Note: the PDK is modified. The flow below ran on IHP SG13G2 with a modified .lib file, in which the cells' delays, pin capacitances and power were randomly rescaled. The results are therefore not those of the original IHP SG13G2. The other PDK files (.lef, .gds, wire RC) are unchanged.

`src/rtl/r_exec_ctrl_if.sv`:
```
// Bus bundle for r_exec_ctrl: instruction handshake, ALU port, retirement
// report and register-file debug read.
interface r_exec_ctrl_if #(
   parameter int XLEN = 32
);
   // Handshake: a word moves on a rising edge where instr_valid && instr_ready;
   // the offerer holds instr stable while instr_valid is high and not yet accepted.
   logic            instr_valid;
   logic [31:0]     instr;
   logic            instr_ready;
   logic [2:0]      alu_op;
   logic [XLEN-1:0] alu_a;
   logic [XLEN-1:0] alu_b;
   logic [XLEN-1:0] alu_result;
   logic            alu_zero;
   logic            done;
   logic            illegal;
   logic [4:0]      wb_rd;
   logic [XLEN-1:0] wb_data;
   logic            zero_flag;
   logic [4:0]      dbg_addr;
   logic [XLEN-1:0] dbg_data;
   logic [1:0]      dbg_state;

   modport master (
      output instr_valid, instr, alu_result, alu_zero, dbg_addr,
      input  instr_ready, alu_op, alu_a, alu_b, done, illegal, wb_rd, wb_data,
             zero_flag, dbg_data, dbg_state
   );

   modport slave (
      input  instr_valid, instr, alu_result, alu_zero, dbg_addr,
      output instr_ready, alu_op, alu_a, alu_b, done, illegal, wb_rd, wb_data,
             zero_flag, dbg_data, dbg_state
   );
endinterface

```
`src/rtl/r_exec_ctrl.sv`:
```
// R-format execution controller: IDLE/DECODE/EXEC/WB sequencer driving an
// external ALU, with a 32-entry register file written back on retirement.
module r_exec_ctrl #(
   parameter int XLEN = 32
) (
   input logic          clk,
   input logic          rst_n,
   r_exec_ctrl_if.slave bus
);
   typedef enum logic [1:0] {
      IDLE   = 2'd0,
      DECODE = 2'd1,
      EXEC   = 2'd2,
      WB     = 2'd3
   } state_t;

   state_t state, state_n;

   logic [5:0]      op_q, fn_q;
   logic [4:0]      rs_q, rt_q, rd_q;
   logic [2:0]      dec_op;
   logic            dec_legal;
   logic [XLEN-1:0] rf [32];
   logic [XLEN-1:0] a_q, b_q, wb_data_q;
   logic [2:0]      alu_op_q;
   logic            ill_q, zero_q;
   logic [4:0]      wb_rd_q;
   logic            xfer;

   assign xfer = bus.instr_valid && (state == IDLE);

   // Only opcode 0 with one of five functs is executable; everything else retires as illegal.
   always_comb begin
      dec_op    = 3'b000;
      dec_legal = 1'b0;
      if (op_q == 6'd0) begin
         dec_legal = 1'b1;
         case (fn_q)
            6'h20:   dec_op = 3'b000;
            6'h22:   dec_op = 3'b001;
            6'h24:   dec_op = 3'b010;
            6'h25:   dec_op = 3'b011;
            6'h2A:   dec_op = 3'b100;
            default: dec_legal = 1'b0;
         endcase
      end
   end

   always_ff @(posedge clk or negedge rst_n) begin
      if (!rst_n) state <= IDLE;
      else        state <= state_n;
   end

   always_comb begin
      state_n = state;
      case (state)
         IDLE:    if (bus.instr_valid) state_n = DECODE;
         DECODE:  state_n = dec_legal ? EXEC : WB;
         EXEC:    state_n = WB;
         WB:      state_n = IDLE;
         default: state_n = IDLE;
      endcase
   end

   always_ff @(posedge clk or negedge rst_n) begin
      if (!rst_n) begin
         op_q      <= '0;
         fn_q      <= '0;
         rs_q      <= '0;
         rt_q      <= '0;
         rd_q      <= '0;
         a_q       <= '0;
         b_q       <= '0;
         alu_op_q  <= '0;
         ill_q     <= 1'b0;
         wb_data_q <= '0;
         zero_q    <= 1'b0;
         wb_rd_q   <= '0;
         for (int i = 0; i < 32; i++) rf[i] <= '0;
      end else begin
         if (xfer) begin
            op_q <= bus.instr[31:26];
            rs_q <= bus.instr[25:21];
            rt_q <= bus.instr[20:16];
            rd_q <= bus.instr[15:11];
            fn_q <= bus.instr[5:0];
         end
         if (state == DECODE) begin
            a_q      <= rf[rs_q];
            b_q      <= rf[rt_q];
            alu_op_q <= dec_op;
            ill_q    <= !dec_legal;
         end
         if (state == EXEC) begin
            wb_data_q <= bus.alu_result;
            zero_q    <= bus.alu_zero;
         end
         // wb_rd follows the instruction only as it enters retirement.
         if (state_n == WB) wb_rd_q <= rd_q;
         if (state == WB && !ill_q && rd_q != 5'd0) rf[rd_q] <= wb_data_q;
      end
   end

   assign bus.instr_ready = (state == IDLE);
   assign bus.alu_op      = alu_op_q;
   assign bus.alu_a       = a_q;
   assign bus.alu_b       = b_q;
   assign bus.done        = (state == WB);
   assign bus.illegal     = (state == WB) && ill_q;
   assign bus.wb_rd       = wb_rd_q;
   assign bus.wb_data     = wb_data_q;
   assign bus.zero_flag   = zero_q;
   assign bus.dbg_data    = (bus.dbg_addr == 5'd0) ? '0 : rf[bus.dbg_addr];
   assign bus.dbg_state   = state;
endmodule

```
`src/flat_wrapper.sv`:
```
// flat-port wrapper written by rule: the top's interface ports become plain ports
module r_exec_ctrl_flat 
#(
   parameter int XLEN = 32
)
  (clk, rst_n, bus_instr_valid, bus_instr, bus_alu_result, bus_alu_zero, bus_dbg_addr, bus_instr_ready, bus_alu_op, bus_alu_a, bus_alu_b, bus_done, bus_illegal, bus_wb_rd, bus_wb_data, bus_zero_flag, bus_dbg_data, bus_dbg_state);
  r_exec_ctrl_if #(.XLEN(XLEN)) bus_i ();
  input logic clk;
  input logic rst_n;
  input wire logic [$bits(bus_i.instr_valid)-1:0] bus_instr_valid;
  input wire logic [$bits(bus_i.instr)-1:0] bus_instr;
  input wire logic [$bits(bus_i.alu_result)-1:0] bus_alu_result;
  input wire logic [$bits(bus_i.alu_zero)-1:0] bus_alu_zero;
  input wire logic [$bits(bus_i.dbg_addr)-1:0] bus_dbg_addr;
  output wire logic [$bits(bus_i.instr_ready)-1:0] bus_instr_ready;
  output wire logic [$bits(bus_i.alu_op)-1:0] bus_alu_op;
  output wire logic [$bits(bus_i.alu_a)-1:0] bus_alu_a;
  output wire logic [$bits(bus_i.alu_b)-1:0] bus_alu_b;
  output wire logic [$bits(bus_i.done)-1:0] bus_done;
  output wire logic [$bits(bus_i.illegal)-1:0] bus_illegal;
  output wire logic [$bits(bus_i.wb_rd)-1:0] bus_wb_rd;
  output wire logic [$bits(bus_i.wb_data)-1:0] bus_wb_data;
  output wire logic [$bits(bus_i.zero_flag)-1:0] bus_zero_flag;
  output wire logic [$bits(bus_i.dbg_data)-1:0] bus_dbg_data;
  output wire logic [$bits(bus_i.dbg_state)-1:0] bus_dbg_state;
  assign bus_i.instr_valid = bus_instr_valid;
  assign bus_i.instr = bus_instr;
  assign bus_i.alu_result = bus_alu_result;
  assign bus_i.alu_zero = bus_alu_zero;
  assign bus_i.dbg_addr = bus_dbg_addr;
  assign bus_instr_ready = bus_i.instr_ready;
  assign bus_alu_op = bus_i.alu_op;
  assign bus_alu_a = bus_i.alu_a;
  assign bus_alu_b = bus_i.alu_b;
  assign bus_done = bus_i.done;
  assign bus_illegal = bus_i.illegal;
  assign bus_wb_rd = bus_i.wb_rd;
  assign bus_wb_data = bus_i.wb_data;
  assign bus_zero_flag = bus_i.zero_flag;
  assign bus_dbg_data = bus_i.dbg_data;
  assign bus_dbg_state = bus_i.dbg_state;
  r_exec_ctrl #(.XLEN(XLEN)) u_core (.clk(clk), .rst_n(rst_n), .bus(bus_i));
endmodule
```
`config.mk`:
```
export PLATFORM = ihp-sg13g2
export DESIGN_NAME = r_exec_ctrl_flat
export DESIGN_NICKNAME = d
export VERILOG_FILES = /design/src/rtl/r_exec_ctrl_if.sv /design/src/rtl/r_exec_ctrl.sv /design/src/flat_wrapper.sv
export SDC_FILE = /design/constraint.sdc
export NUM_CORES = 2
export LEC_CHECK = 0
export ABC_AREA = 1
export BUFFER_PORTS_ARGS = -buffer_cell sg13g2_buf_2
export CAP_MARGIN = 30
export CORE_MARGIN = 20
export CORE_UTILIZATION = 55
export DETAILED_ROUTE_END_ITERATION = 10
export LIB_FILES = /design/modified/sg13g2_stdcell_typ_1p20V_25C.lib
export PLACE_DENSITY = 0.76
export SLEW_MARGIN = 40
export SYNTH_ARGS = -nofsm -noshare
export SYNTH_HDL_FRONTEND = slang
export SYNTH_SLANG_ARGS = --single-unit
export TNS_END_PERCENT = 100
```
`constraint.sdc`:
```
create_clock -name clk -period 2.55 [get_ports clk]
set_input_delay 0.51 -clock clk [delete_from_list [all_inputs] [get_ports clk]]
set_output_delay 0.51 -clock clk [all_outputs]
set_load 0.005 [all_outputs]
```
`ihp-sg13g2_excerpts/config.mk`:
```
# Some lines of ihp-sg13g2/config.mk
# The design's config.mk overrides what is set with ?=.
export DONT_USE_CELLS += \
sg13g2_lgcp_1 \
sg13g2_sighold \
sg13g2_slgcp_1 \
sg13g2_dfrbp_2
export MIN_ROUTING_LAYER    ?= Metal2
export MAX_ROUTING_LAYER    ?= Metal5
```
`ihp-sg13g2_excerpts/tech.lef`:
```
# Some lines of ihp-sg13g2/lef/sg13g2_tech.lef
LAYER Metal1
  TYPE ROUTING ;
  DIRECTION HORIZONTAL ;
  PITCH 0.42 ;
  WIDTH 0.16 ;
END Metal1
LAYER Metal2
  TYPE ROUTING ;
  DIRECTION VERTICAL ;
  PITCH 0.48 ;
  WIDTH 0.20 ;
END Metal2
LAYER Metal3
  TYPE ROUTING ;
  DIRECTION HORIZONTAL ;
  PITCH 0.42 ;
  WIDTH 0.20 ;
END Metal3
LAYER Metal4
  TYPE ROUTING ;
  DIRECTION VERTICAL ;
  PITCH 0.48 ;
  WIDTH 0.20 ;
END Metal4
LAYER Metal5
  TYPE ROUTING ;
  DIRECTION HORIZONTAL ;
  PITCH 0.42 ;
  WIDTH 0.20 ;
END Metal5
# Some lines of ihp-sg13g2/lef/sg13g2_stdcell.lef
SITE CoreSite
  CLASS CORE ;
  SIZE 0.48 BY 3.78 ;
END CoreSite
```
`ihp-sg13g2_excerpts/setRC.tcl`:
```
# Some lines of ihp-sg13g2/setRC.tcl
# Resistance in kohm and capacitance in pF, per um of wire. Final timing uses extracted values instead.
set_layer_rc -layer Metal2 -resistance 2.53519E-03 -capacitance 1.69121E-04
set_layer_rc -layer Metal3 -resistance 1.54329E-03 -capacitance 1.82832E-04
set_layer_rc -layer Metal4 -resistance 6.31424E-04 -capacitance 1.66454E-04
set_layer_rc -layer Metal5 -resistance 6.84051E-04 -capacitance 8.57431E-05
set_wire_rc -signal -resistance 2.07259E-03 -capacitance 1.73072E-04
set_wire_rc -clock -resistance 2.48603E-03 -capacitance 1.44812E-04
```
`ihp-sg13g2_excerpts/modified/cells.lib`:
```
/* modified .lib (not the original values) */
/* An excerpt, not the whole library; the values are the modified ones that the flow read. It holds,
   for a selection of cell families, the type with the most instances after synthesis. It also
   covers part of the worst setup path after synthesis. Some of that path's arcs have their delay
   table, with only the index points near the path's slews and loads. The other tables are samples,
   cut to their first index points. Everything else is left out. */
/* /design/modified/sg13g2_stdcell_typ_1p20V_25C.lib (modified) */
library (sg13g2_stdcell_typ_1p20V_25C) {
  delay_model : table_lookup;
  capacitive_load_unit (1,pf);
  leakage_power_unit : "1pW";
  time_unit : "1ns";
  voltage_unit : "1V";
  input_threshold_pct_fall : 50;
  input_threshold_pct_rise : 50;
  nom_voltage : 1.2;
  output_threshold_pct_fall : 50;
  output_threshold_pct_rise : 50;
  slew_lower_threshold_pct_fall : 20;
  slew_lower_threshold_pct_rise : 20;
  slew_upper_threshold_pct_fall : 80;
  slew_upper_threshold_pct_rise : 80;
  power_lut_template (POWER_7x7ds1) {
    variable_1 : input_transition_time;
    variable_2 : total_output_net_capacitance;
  }
  lu_table_template (TIMING_DELAY_7x7ds1) {
    variable_1 : input_net_transition;
    variable_2 : total_output_net_capacitance;
  }
  power_lut_template (passive_POWER_7x1ds1) {
    variable_1 : input_transition_time;
  }
  cell (sg13g2_a21oi_1) {
    area : 9.072;
    cell_leakage_power : 92.7264;
    pin (Y) {
      direction : "output";
      function : "!((A1*A2)+B1)";
      max_capacitance : 0.3;
      timing () {
        related_pin : "A1";
        timing_sense : negative_unate;
        timing_type : combinational;
        cell_rise (TIMING_DELAY_7x7ds1) {
          index_1 ("0.0186, 0.0966");
          index_2 ("0.001, 0.0234");
          values ( \
            "0.0572304, 0.218018", \
            "0.0886303, 0.257618" \
          );
        }
      }
      internal_power () {
        related_pin : "B1";
        rise_power (POWER_7x7ds1) {
          index_1 ("0.0186, 0.0966");
          index_2 ("0.001, 0.0234, 0.039");
          values ( \
            "0.00222683, 0.00267113, 0.00263014", \
            "0.0021678, 0.00242401, 0.0024717" \
          );
        }
      }
    }
    pin (A1) {
      direction : "input";
      capacitance : 0.00232072;
    }
    pin (A2) {
      direction : "input";
      capacitance : 0.00234811;
    }
    pin (B1) {
      direction : "input";
      capacitance : 0.00221628;
    }
  }
  cell (sg13g2_and2_1) {
    area : 9.072;
    cell_leakage_power : 67.4289;
    pin (X) {
      direction : "output";
      function : "(A*B)";
      max_capacitance : 0.3;
      timing () {
        related_pin : "A";
        timing_sense : positive_unate;
        timing_type : combinational;
        cell_rise (TIMING_DELAY_7x7ds1) {
          index_1 ("0.0186, 0.0966");
          index_2 ("0.001, 0.0234");
          values ( \
            "0.0901646, 0.183712", \
            "0.133943, 0.228813" \
          );
        }
      }
    }
    pin (A) {
      direction : "input";
      capacitance : 0.00185607;
    }
    pin (B) {
      direction : "input";
      capacitance : 0.00185137;
    }
  }
  cell (sg13g2_buf_1) {
    area : 7.2576;
    cell_leakage_power : 51.849;
    pin (X) {
      direction : "output";
      function : "A";
      max_capacitance : 0.3;
    }
    pin (A) {
      direction : "input";
      capacitance : 0.00228602;
    }
  }
  cell (sg13g2_buf_4) {
    area : 14.5152;
    pin (X) {
      direction : "output";
      function : "A";
      max_capacitance : 1.2;
      timing () {
        related_pin : "A";
        timing_sense : positive_unate;
        timing_type : combinational;
        cell_rise (TIMING_DELAY_7x7ds1) {
          index_1 ("0.0186, 0.0966");
          index_2 ("0.001, 0.0936");
          values ( \
            "0.131805, 0.272438", \
            "0.209365, 0.352198" \
          );
        }
      }
    }
    pin (A) {
      direction : "input";
      capacitance : 0.00373917;
    }
  }
  cell (sg13g2_dfrbpq_1) {
    area : 48.9888;
    cell_leakage_power : 255.258;
    pin (Q) {
      direction : "output";
      function : "IQ";
      max_capacitance : 0.3;
      timing () {
        related_pin : "CLK";
        timing_sense : non_unate;
        timing_type : rising_edge;
        cell_rise (TIMING_DELAY_7x7ds1) {
          index_1 ("0.0186, 0.0966, 0.174");
          index_2 ("0.001, 0.0234");
          values ( \
            "0.236031, 0.33455", \
            "0.292763, 0.39215", \
            "0.331524, 0.430727" \
          );
        }
      }
    }
    pin (CLK) {
      direction : "input";
      capacitance : 0.00191108;
      internal_power () {
        rise_power (passive_POWER_7x1ds1) {
          index_1 ("0.0186, 0.0966");
          values ( \
            "0.0178958, 0.01727" \
          );
        }
      }
    }
    pin (D) {
      direction : "input";
      capacitance : 0.000979538;
    }
    pin (RESET_B) {
      direction : "input";
      capacitance : 0.0035098;
    }
    ff (IQ,IQN) {
      clear : "RESET_B'";
      clocked_on : "CLK";
      next_state : "D";
    }
  }
  cell (sg13g2_inv_1) {
    area : 5.4432;
    cell_leakage_power : 50.4026;
    pin (Y) {
      direction : "output";
      function : "!(A)";
      max_capacitance : 0.3;
    }
    pin (A) {
      direction : "input";
      capacitance : 0.00215059;
    }
  }
  cell (sg13g2_inv_2) {
    area : 7.2576;
    pin (Y) {
      direction : "output";
      function : "!(A)";
      max_capacitance : 0.6;
      timing () {
        related_pin : "A";
        timing_sense : negative_unate;
        timing_type : combinational;
        cell_fall (TIMING_DELAY_7x7ds1) {
          index_1 ("0.0186, 0.0966");
          index_2 ("0.001, 0.0468, 0.078");
          values ( \
            "0.0211094, 0.0874336, 0.12951", \
            "0.0417461, 0.143044, 0.189149" \
          );
        }
      }
    }
    pin (A) {
      direction : "input";
      capacitance : 0.00425616;
    }
  }
  cell (sg13g2_mux2_1) {
    area : 18.144;
    cell_leakage_power : 157.657;
    pin (X) {
      direction : "output";
      function : "(!S*A0)+(S*A1)";
      max_capacitance : 0.3;
      timing () {
        related_pin : "A0";
        timing_sense : positive_unate;
        timing_type : combinational;
        cell_rise (TIMING_DELAY_7x7ds1) {
          index_1 ("0.0186, 0.0966, 0.174");
          index_2 ("0.001, 0.0234");
          values ( \
            "0.135307, 0.256255", \
            "0.196129, 0.317647", \
            "0.237519, 0.360566" \
          );
        }
      }
    }
    pin (A0) {
      direction : "input";
      capacitance : 0.00286397;
    }
    pin (A1) {
      direction : "input";
      capacitance : 0.00297115;
    }
    pin (S) {
      direction : "input";
      capacitance : 0.00520182;
    }
  }
  cell (sg13g2_nand2_1) {
    area : 7.2576;
    cell_leakage_power : 51.9972;
    pin (Y) {
      direction : "output";
      function : "!(A*B)";
      max_capacitance : 0.3;
      timing () {
        related_pin : "A";
        timing_sense : negative_unate;
        timing_type : combinational;
        cell_rise (TIMING_DELAY_7x7ds1) {
          index_1 ("0.0186, 0.0966, 0.174");
          index_2 ("0.001, 0.0234, 0.039");
          values ( \
            "0.0397565, 0.152006, 0.227668", \
            "0.0764848, 0.226648, 0.305009", \
            "0.0948138, 0.285789, 0.37351" \
          );
        }
      }
    }
    pin (A) {
      direction : "input";
      capacitance : 0.00216445;
    }
    pin (B) {
      direction : "input";
      capacitance : 0.00223359;
    }
  }
  cell (sg13g2_nor2_1) {
    area : 7.2576;
    cell_leakage_power : 53.9003;
    pin (Y) {
      direction : "output";
      function : "!(A+B)";
      max_capacitance : 0.3;
      timing () {
        related_pin : "A";
        timing_sense : negative_unate;
        timing_type : combinational;
        cell_rise (TIMING_DELAY_7x7ds1) {
          index_1 ("0.0186, 0.0966");
          index_2 ("0.001, 0.0234, 0.039");
          values ( \
            "0.0461427, 0.190209, 0.288966", \
            "0.0721717, 0.224444, 0.323533" \
          );
        }
      }
      timing () {
        related_pin : "B";
        timing_sense : negative_unate;
        timing_type : combinational;
        cell_rise (TIMING_DELAY_7x7ds1) {
          index_1 ("0.0186, 0.0966, 0.174");
          index_2 ("0.001, 0.0234");
          values ( \
            "0.0389881, 0.184672", \
            "0.0641501, 0.223507", \
            "0.0777416, 0.260094" \
          );
        }
      }
      internal_power () {
        related_pin : "B";
        rise_power (POWER_7x7ds1) {
          index_1 ("0.0186, 0.0966");
          index_2 ("0.001, 0.0234");
          values ( \
            "0.00343525, 0.00407778", \
            "0.00330696, 0.00368824" \
          );
        }
      }
    }
    pin (A) {
      direction : "input";
      capacitance : 0.00294946;
    }
    pin (B) {
      direction : "input";
      capacitance : 0.00283149;
    }
  }
  cell (sg13g2_nor3_1) {
    area : 9.072;
    pin (Y) {
      direction : "output";
      function : "!(A+B+C)";
      max_capacitance : 0.3;
      timing () {
        related_pin : "B";
        timing_sense : negative_unate;
        timing_type : combinational;
        cell_fall (TIMING_DELAY_7x7ds1) {
          index_1 ("0.0186, 0.0966");
          index_2 ("0.001, 0.0234");
          values ( \
            "0.0300962, 0.0844918", \
            "0.0610833, 0.135757" \
          );
        }
      }
    }
    pin (A) {
      direction : "input";
      capacitance : 0.00292065;
    }
    pin (B) {
      direction : "input";
      capacitance : 0.00293159;
    }
    pin (C) {
      direction : "input";
      capacitance : 0.0028118;
    }
  }
  cell (sg13g2_o21ai_1) {
    area : 9.072;
    cell_leakage_power : 59.5208;
    pin (Y) {
      direction : "output";
      function : "!((A1+A2)*B1)";
      max_capacitance : 0.3;
      timing () {
        related_pin : "A2";
        timing_sense : negative_unate;
        timing_type : combinational;
        cell_rise (TIMING_DELAY_7x7ds1) {
          index_1 ("0.0186, 0.0966");
          index_2 ("0.001, 0.0234, 0.039");
          values ( \
            "0.0678412, 0.250982, 0.375534", \
            "0.101961, 0.292311, 0.417271" \
          );
        }
      }
    }
    pin (A1) {
      direction : "input";
      capacitance : 0.00279839;
    }
    pin (A2) {
      direction : "input";
      capacitance : 0.0027727;
    }
    pin (B1) {
      direction : "input";
      capacitance : 0.00266399;
    }
  }
}
```
# results with the modified .lib
Use of the excerpt's cells after synthesis
Cells by type: a21oi_1 (number 2358, area 21391.8 µm²); nor2_1 (number 2329, area 16903.0 µm²); dfrbpq_1 (number 1127, area 55210.4 µm²); o21ai_1 (number 899, area 8155.7 µm²); nor3_1 (number 885, area 8028.7 µm²); inv_1 (number 843, area 4588.6 µm²); buf_1 (number 763, area 5537.5 µm²); nand2_1 (number 264, area 1916.0 µm²); buf_4 (number 204, area 2961.1 µm²); inv_2 (number 9, area 65.3 µm²); mux2_1 (number 7, area 127.0 µm²); and2_1 (number 3, area 27.2 µm²); types not in the excerpt (16) (number 1048, area 14061.6 µm²); total (number 10739, area 138973.9 µm²).

Slew, load and delay along the worst setup path after synthesis
No wires, ideal clock.

Path type: input -> output. Arrival at the input port: 0.5100 ns.

Arc by arc: buf_4 (arc A -> X, edges rise -> rise, input slew 0.0000 ns, fanout 4, load 0.0187 pF, cell delay 0.1402 ns, output arrival 0.6502 ns); inv_2 (arc A -> Y, edges rise -> fall, input slew 0.0656 ns, fanout 3, load 0.0139 pF, cell delay 0.0581 ns, output arrival 0.7083 ns); nor2_1 (arc B -> Y, edges fall -> rise, input slew 0.0427 ns, fanout 1, load 0.0039 pF, cell delay 0.0662 ns, output arrival 0.7744 ns); buf_4 (arc A -> X, edges rise -> rise, input slew 0.0607 ns, fanout 6, load 0.0229 pF, cell delay 0.2072 ns, output arrival 0.9816 ns); inv_2 (arc A -> Y, edges rise -> fall, input slew 0.0771 ns, fanout 1, load 0.0085 pF, cell delay 0.0517 ns, output arrival 1.0334 ns); buf_8 (arc A -> X, edges fall -> fall, input slew 0.0356 ns, fanout 4, load 0.0192 pF, cell delay 0.1443 ns, output arrival 1.1777 ns); buf_8 (arc A -> X, edges fall -> fall, input slew 0.0435 ns, fanout 9, load 0.0532 pF, cell delay 0.1737 ns, output arrival 1.3514 ns); buf_8 (arc A -> X, edges fall -> fall, input slew 0.0668 ns, fanout 10, load 0.0269 pF, cell delay 0.1772 ns, output arrival 1.5286 ns); o21ai_1 (arc A2 -> Y, edges fall -> rise, input slew 0.0506 ns, fanout 1, load 0.0029 pF, cell delay 0.0978 ns, output arrival 1.6264 ns); nor3_1 (arc B -> Y, edges rise -> fall, input slew 0.0815 ns, fanout 1, load 0.0029 pF, cell delay 0.0612 ns, output arrival 1.6876 ns); nor3_1 (arc B -> Y, edges fall -> rise, input slew 0.0699 ns, fanout 1, load 0.0029 pF, cell delay 0.1156 ns, output arrival 1.8032 ns); nor3_1 (arc B -> Y, edges rise -> fall, input slew 0.0965 ns, fanout 1, load 0.0030 pF, cell delay 0.0676 ns, output arrival 1.8708 ns); nor2_1 (arc A -> Y, edges fall -> rise, input slew 0.0702 ns, fanout 1, load 0.0050 pF, cell delay 0.0900 ns, output arrival 1.9609 ns).

Arrival: 1.9609 ns. Data required time: 2.0400 ns. Path slack: 0.0791 ns.

# results with the modified .lib
==> key figures <==
Status
  – Status: complete, but fails checks
  – Violated checks: fanout limit, setup timing

Global route
  – GRT overflow: 0
  – Total GRT Usage: 19.6%
  – First-pass GRT wire length: 661,000 um
  – Initial antenna violation count: 1
  – Vias in the first global route: 79.2k
  – Largest net degree at the start of global routing: 17

Clocking
  – CTS sink count: 1,127
  – TritonCTS clock tree: built
  – TritonCTS buffer count: 190
  – H-tree levels: 5
  – Clock latency on the worst-skew pair: 920 ps
  – Clock Path Buffers: 4
  – Clk slew on worst S/H paths: 40 ps
  – Clock Root Buffer: buf_16

Detailed routing
  – Metal3 routed WL: 207,000 um
  – Metal4 routed WL: 81,200 um
  – Wl on Metal2: 184,000 um
  – DRT Pass-1 Iters: 5
  – Initial DRC count: 10.7k
  – Total number of vias: 89.4k
  – WL final: 482,000 um
  – Drt wl/cell: 40.6 um
  – # DRC: 0
  – Vias per cell: 7.52
  – Routed Antenna Nets: 0

Setup path
  – Critical path type: in -> out
  – Worst reg2reg startpoint: u_core.rt_q[2]
  – Terminus of the critical flop-to-flop path: u_core.bus.alu_b[25]
  – Crit path max fanout: 8
  – Arrival time at the worst endpoint: 2690 ps
  – Crit path from: bus_dbg_addr[2]
  – FF-to-FF setup slack: -140 ps
  – R2R depth: 12
  – Crit end category: output port
  – Worst Path Required: 2040 ps
  – Critical Path End: bus_dbg_data[27]
  – CP startpoint kind: input port

Floorplanning
  – TAP cells: 0
  – Top Ports: 215
  – DIE AREA: 294,000 um^2
  – Core area: 251,000 um^2
  – Die Wd: 543 um
  – Initial Util: 55.5%
  – Die H: 543 um
  – Rows: 132

Synthesis
  – Post-Syn Area: 139,000 um^2
  – Mapped Nets: 10.8k
  – Syn avg cell area: 12.9 um^2
  – Synth area leaders: dfrbpq_1 (40%), a21oi_1 (15%), nor2_1 (12%)
  – Top cell type's share of synthesized area: 39.7%
  – Cells after Synth: 10.7k
  – Distinct cell type count after synthesis: 28
  – YS warnings: 1
  – Area leader, netlist: dfrbpq_1
  – Seq/Total Area, Yosys: 39.7%
  – FF+latch count, synth: 1,127

STA
  – Period minus WS final: 3200 ps
  – Max-fanout violation count: 1
  – Max Slew Vio Count: 0
  – Fin Setup TNS: -20,410 ps
  – Clk_skew: 35.4 ps
  – Slew at the pin closest to its max-slew limit: 800 ps
  – FMAX: 0.312 GHz
  – Final setup violating endpoints: 196
  – RSZ-0062 raised after global routing: true
  – Fin crit share: 126%
  – Worst slew margin: 68.1%
  – Final hold violations: 0
  – Final worst slack: -655 ps

Layout
  – Commonest non-fill, non-tap cell in the layout: a21oi_1
  – Area growth, synth to finish: 22.6%
  – Ratio of cells with drive above 1 in the final layout: 18.9%
  – Layout Cells excl Fill: 11.9k
  – Most frequent cells in the layout: a21oi_1 (2,230), nor2_1 (2,221), buf_1 (1,048), dfrbpq_1 (955), o21ai_1 (899)
  – Nets: 11.9k

Power
  – Peak VDD IR: 0.0113 V
  – PwrDens: 623 nW/um^2
  – Leak Pwr: 4.77 uW

Placement
  – Routability cong.: 0.629
  – Port Buf Inserts: 209
  – DP HPWL: 353,000 um
  – Placed Instances: 11.4k

Flow run
  – Max-capacitance violation count: 0

Min path
  – Hold Crit Class: in -> async
==> registers in the layout, indices dropped and copies added (netlist names) <==
name / cells
u_core.op_q: 6
u_core.rs_q: 5
u_core.bus.wb_rd: 5
u_core.bus.dbg_state: 2
u_core.fn_q: 6
u_core.bus.zero_flag: 1
u_core.rf: 992
u_core.rd_q: 5
u_core.bus.alu_a: 32
u_core.bus.alu_op: 3
u_core.rt_q: 5
u_core.bus.alu_b: 32
u_core.ill_q: 1
u_core.bus.wb_data: 32
==> synthesized netlist by cell type <==
library cell	count
mux2_1	7
nor3_2	13
nor2_2	22
nand4_1	1
inv_2	9
nor3_1	885
nor2b_2	1
a21o_1	13
a21oi_1	2358
buf_2	383
dfrbpq_1	1127
and2_1	3
a22oi_1	49
nand2_2	2
buf_8	238
nand3b_1	24
nand2_1	264
nor2_1	2329
buf_16	10
o21ai_1	899
nand3_1	33
a221oi_1	53
buf_1	763
buf_4	204
nor4_1	46
inv_1	843
nor2b_1	147
nand2b_1	13
==> what timing repair did <==
item | in CTS | in global routing
setup buffers | 110 | 121
hold buffers | 63 | 0
pin swaps | 100 | 141
setup endpoints to repair | 214 | 483
resized for setup | 549 | 734
gates cloned | 0 | 0
endpoints found under the hold margin | 60 | 0
==> worst min path at each step <==
stage	start	to	depth (start not counted)
after detailed placement	u_core.rf[866]	u_core.rf[866]	2
after global placement	u_core.rf[171]	u_core.rf[171]	2
after global routing	rst_n	u_core.rf[413]	1
after CTS	rst_n	u_core.rf[477]	1
after floorplan	u_core.rf[117]	u_core.rf[117]	2
final	rst_n	u_core.rf[477]	1
==> stage by stage <==
step	utilization [%]	total power [uW]	hold WS, ps	setup WS (ps)	cell area, um^2
CTS	65.6	102000	281	-816	164000
detailed placement	59.7	85900	405	-1950	150000
global route	68.0	109000	256	-896	170000
floorplan	-	72300	389	79.1	139000
finish	68.0	106000	315	-655	170000
global placement	59.6	84800	404	-1330	149000
==> power by group <==
part	internal [uW]	switching, uW	total, uW
logic	15900	20900	36800
registers	50000	3330	53300
clock network	10700	5400	16100
==> layout make-up <==
| type | instances | area, um^2 |
|---|---|---|
| fill | 11134 | 80200 |
| antenna | 1 | 5.44 |
| sequential | 1127 | 55500 |
| inverter | 852 | 4820 |
| clock inverter | 1 | 5.44 |
| clock buffer | 203 | 9210 |
| timing repair buffer | 2537 | 37800 |
| multi-input combinational | 7162 | 63000 |
==> cell families (layout without fill, tap and decap cells) <==
family,count (synthesis),after routing,share of synthesized area [%]
other,0,1,0
buffers and inverters,2450,3593,16.3
AOI/OAI and AO/OA,3372,3372,22.3
and+or+nand+nor,3783,3783,21.5
muxes,7,7,0.0914
DFF,1127,1127,39.7
==> critical path: stages <==
cell and delay, ps:
buf_16 130, buf_16 180, buf_16 190, buf_8 180
buf_1 190, a21oi_2 130, nor3_2 60, nor3_2 110
nor2_1 60, o21ai_1 410, buf_8 360, buf_8 170
==> per-layer routing <==
metal	vias to the layer above	share of wire (%)	track usage [%]
Metal5	-	2.1	0.532
Metal2	40841	38	42.6
Metal1	38125	-	-
Metal3	9537	43	31.8
Metal4	880	17	4.95
Note: power is estimated with default switching activity, not from simulation.
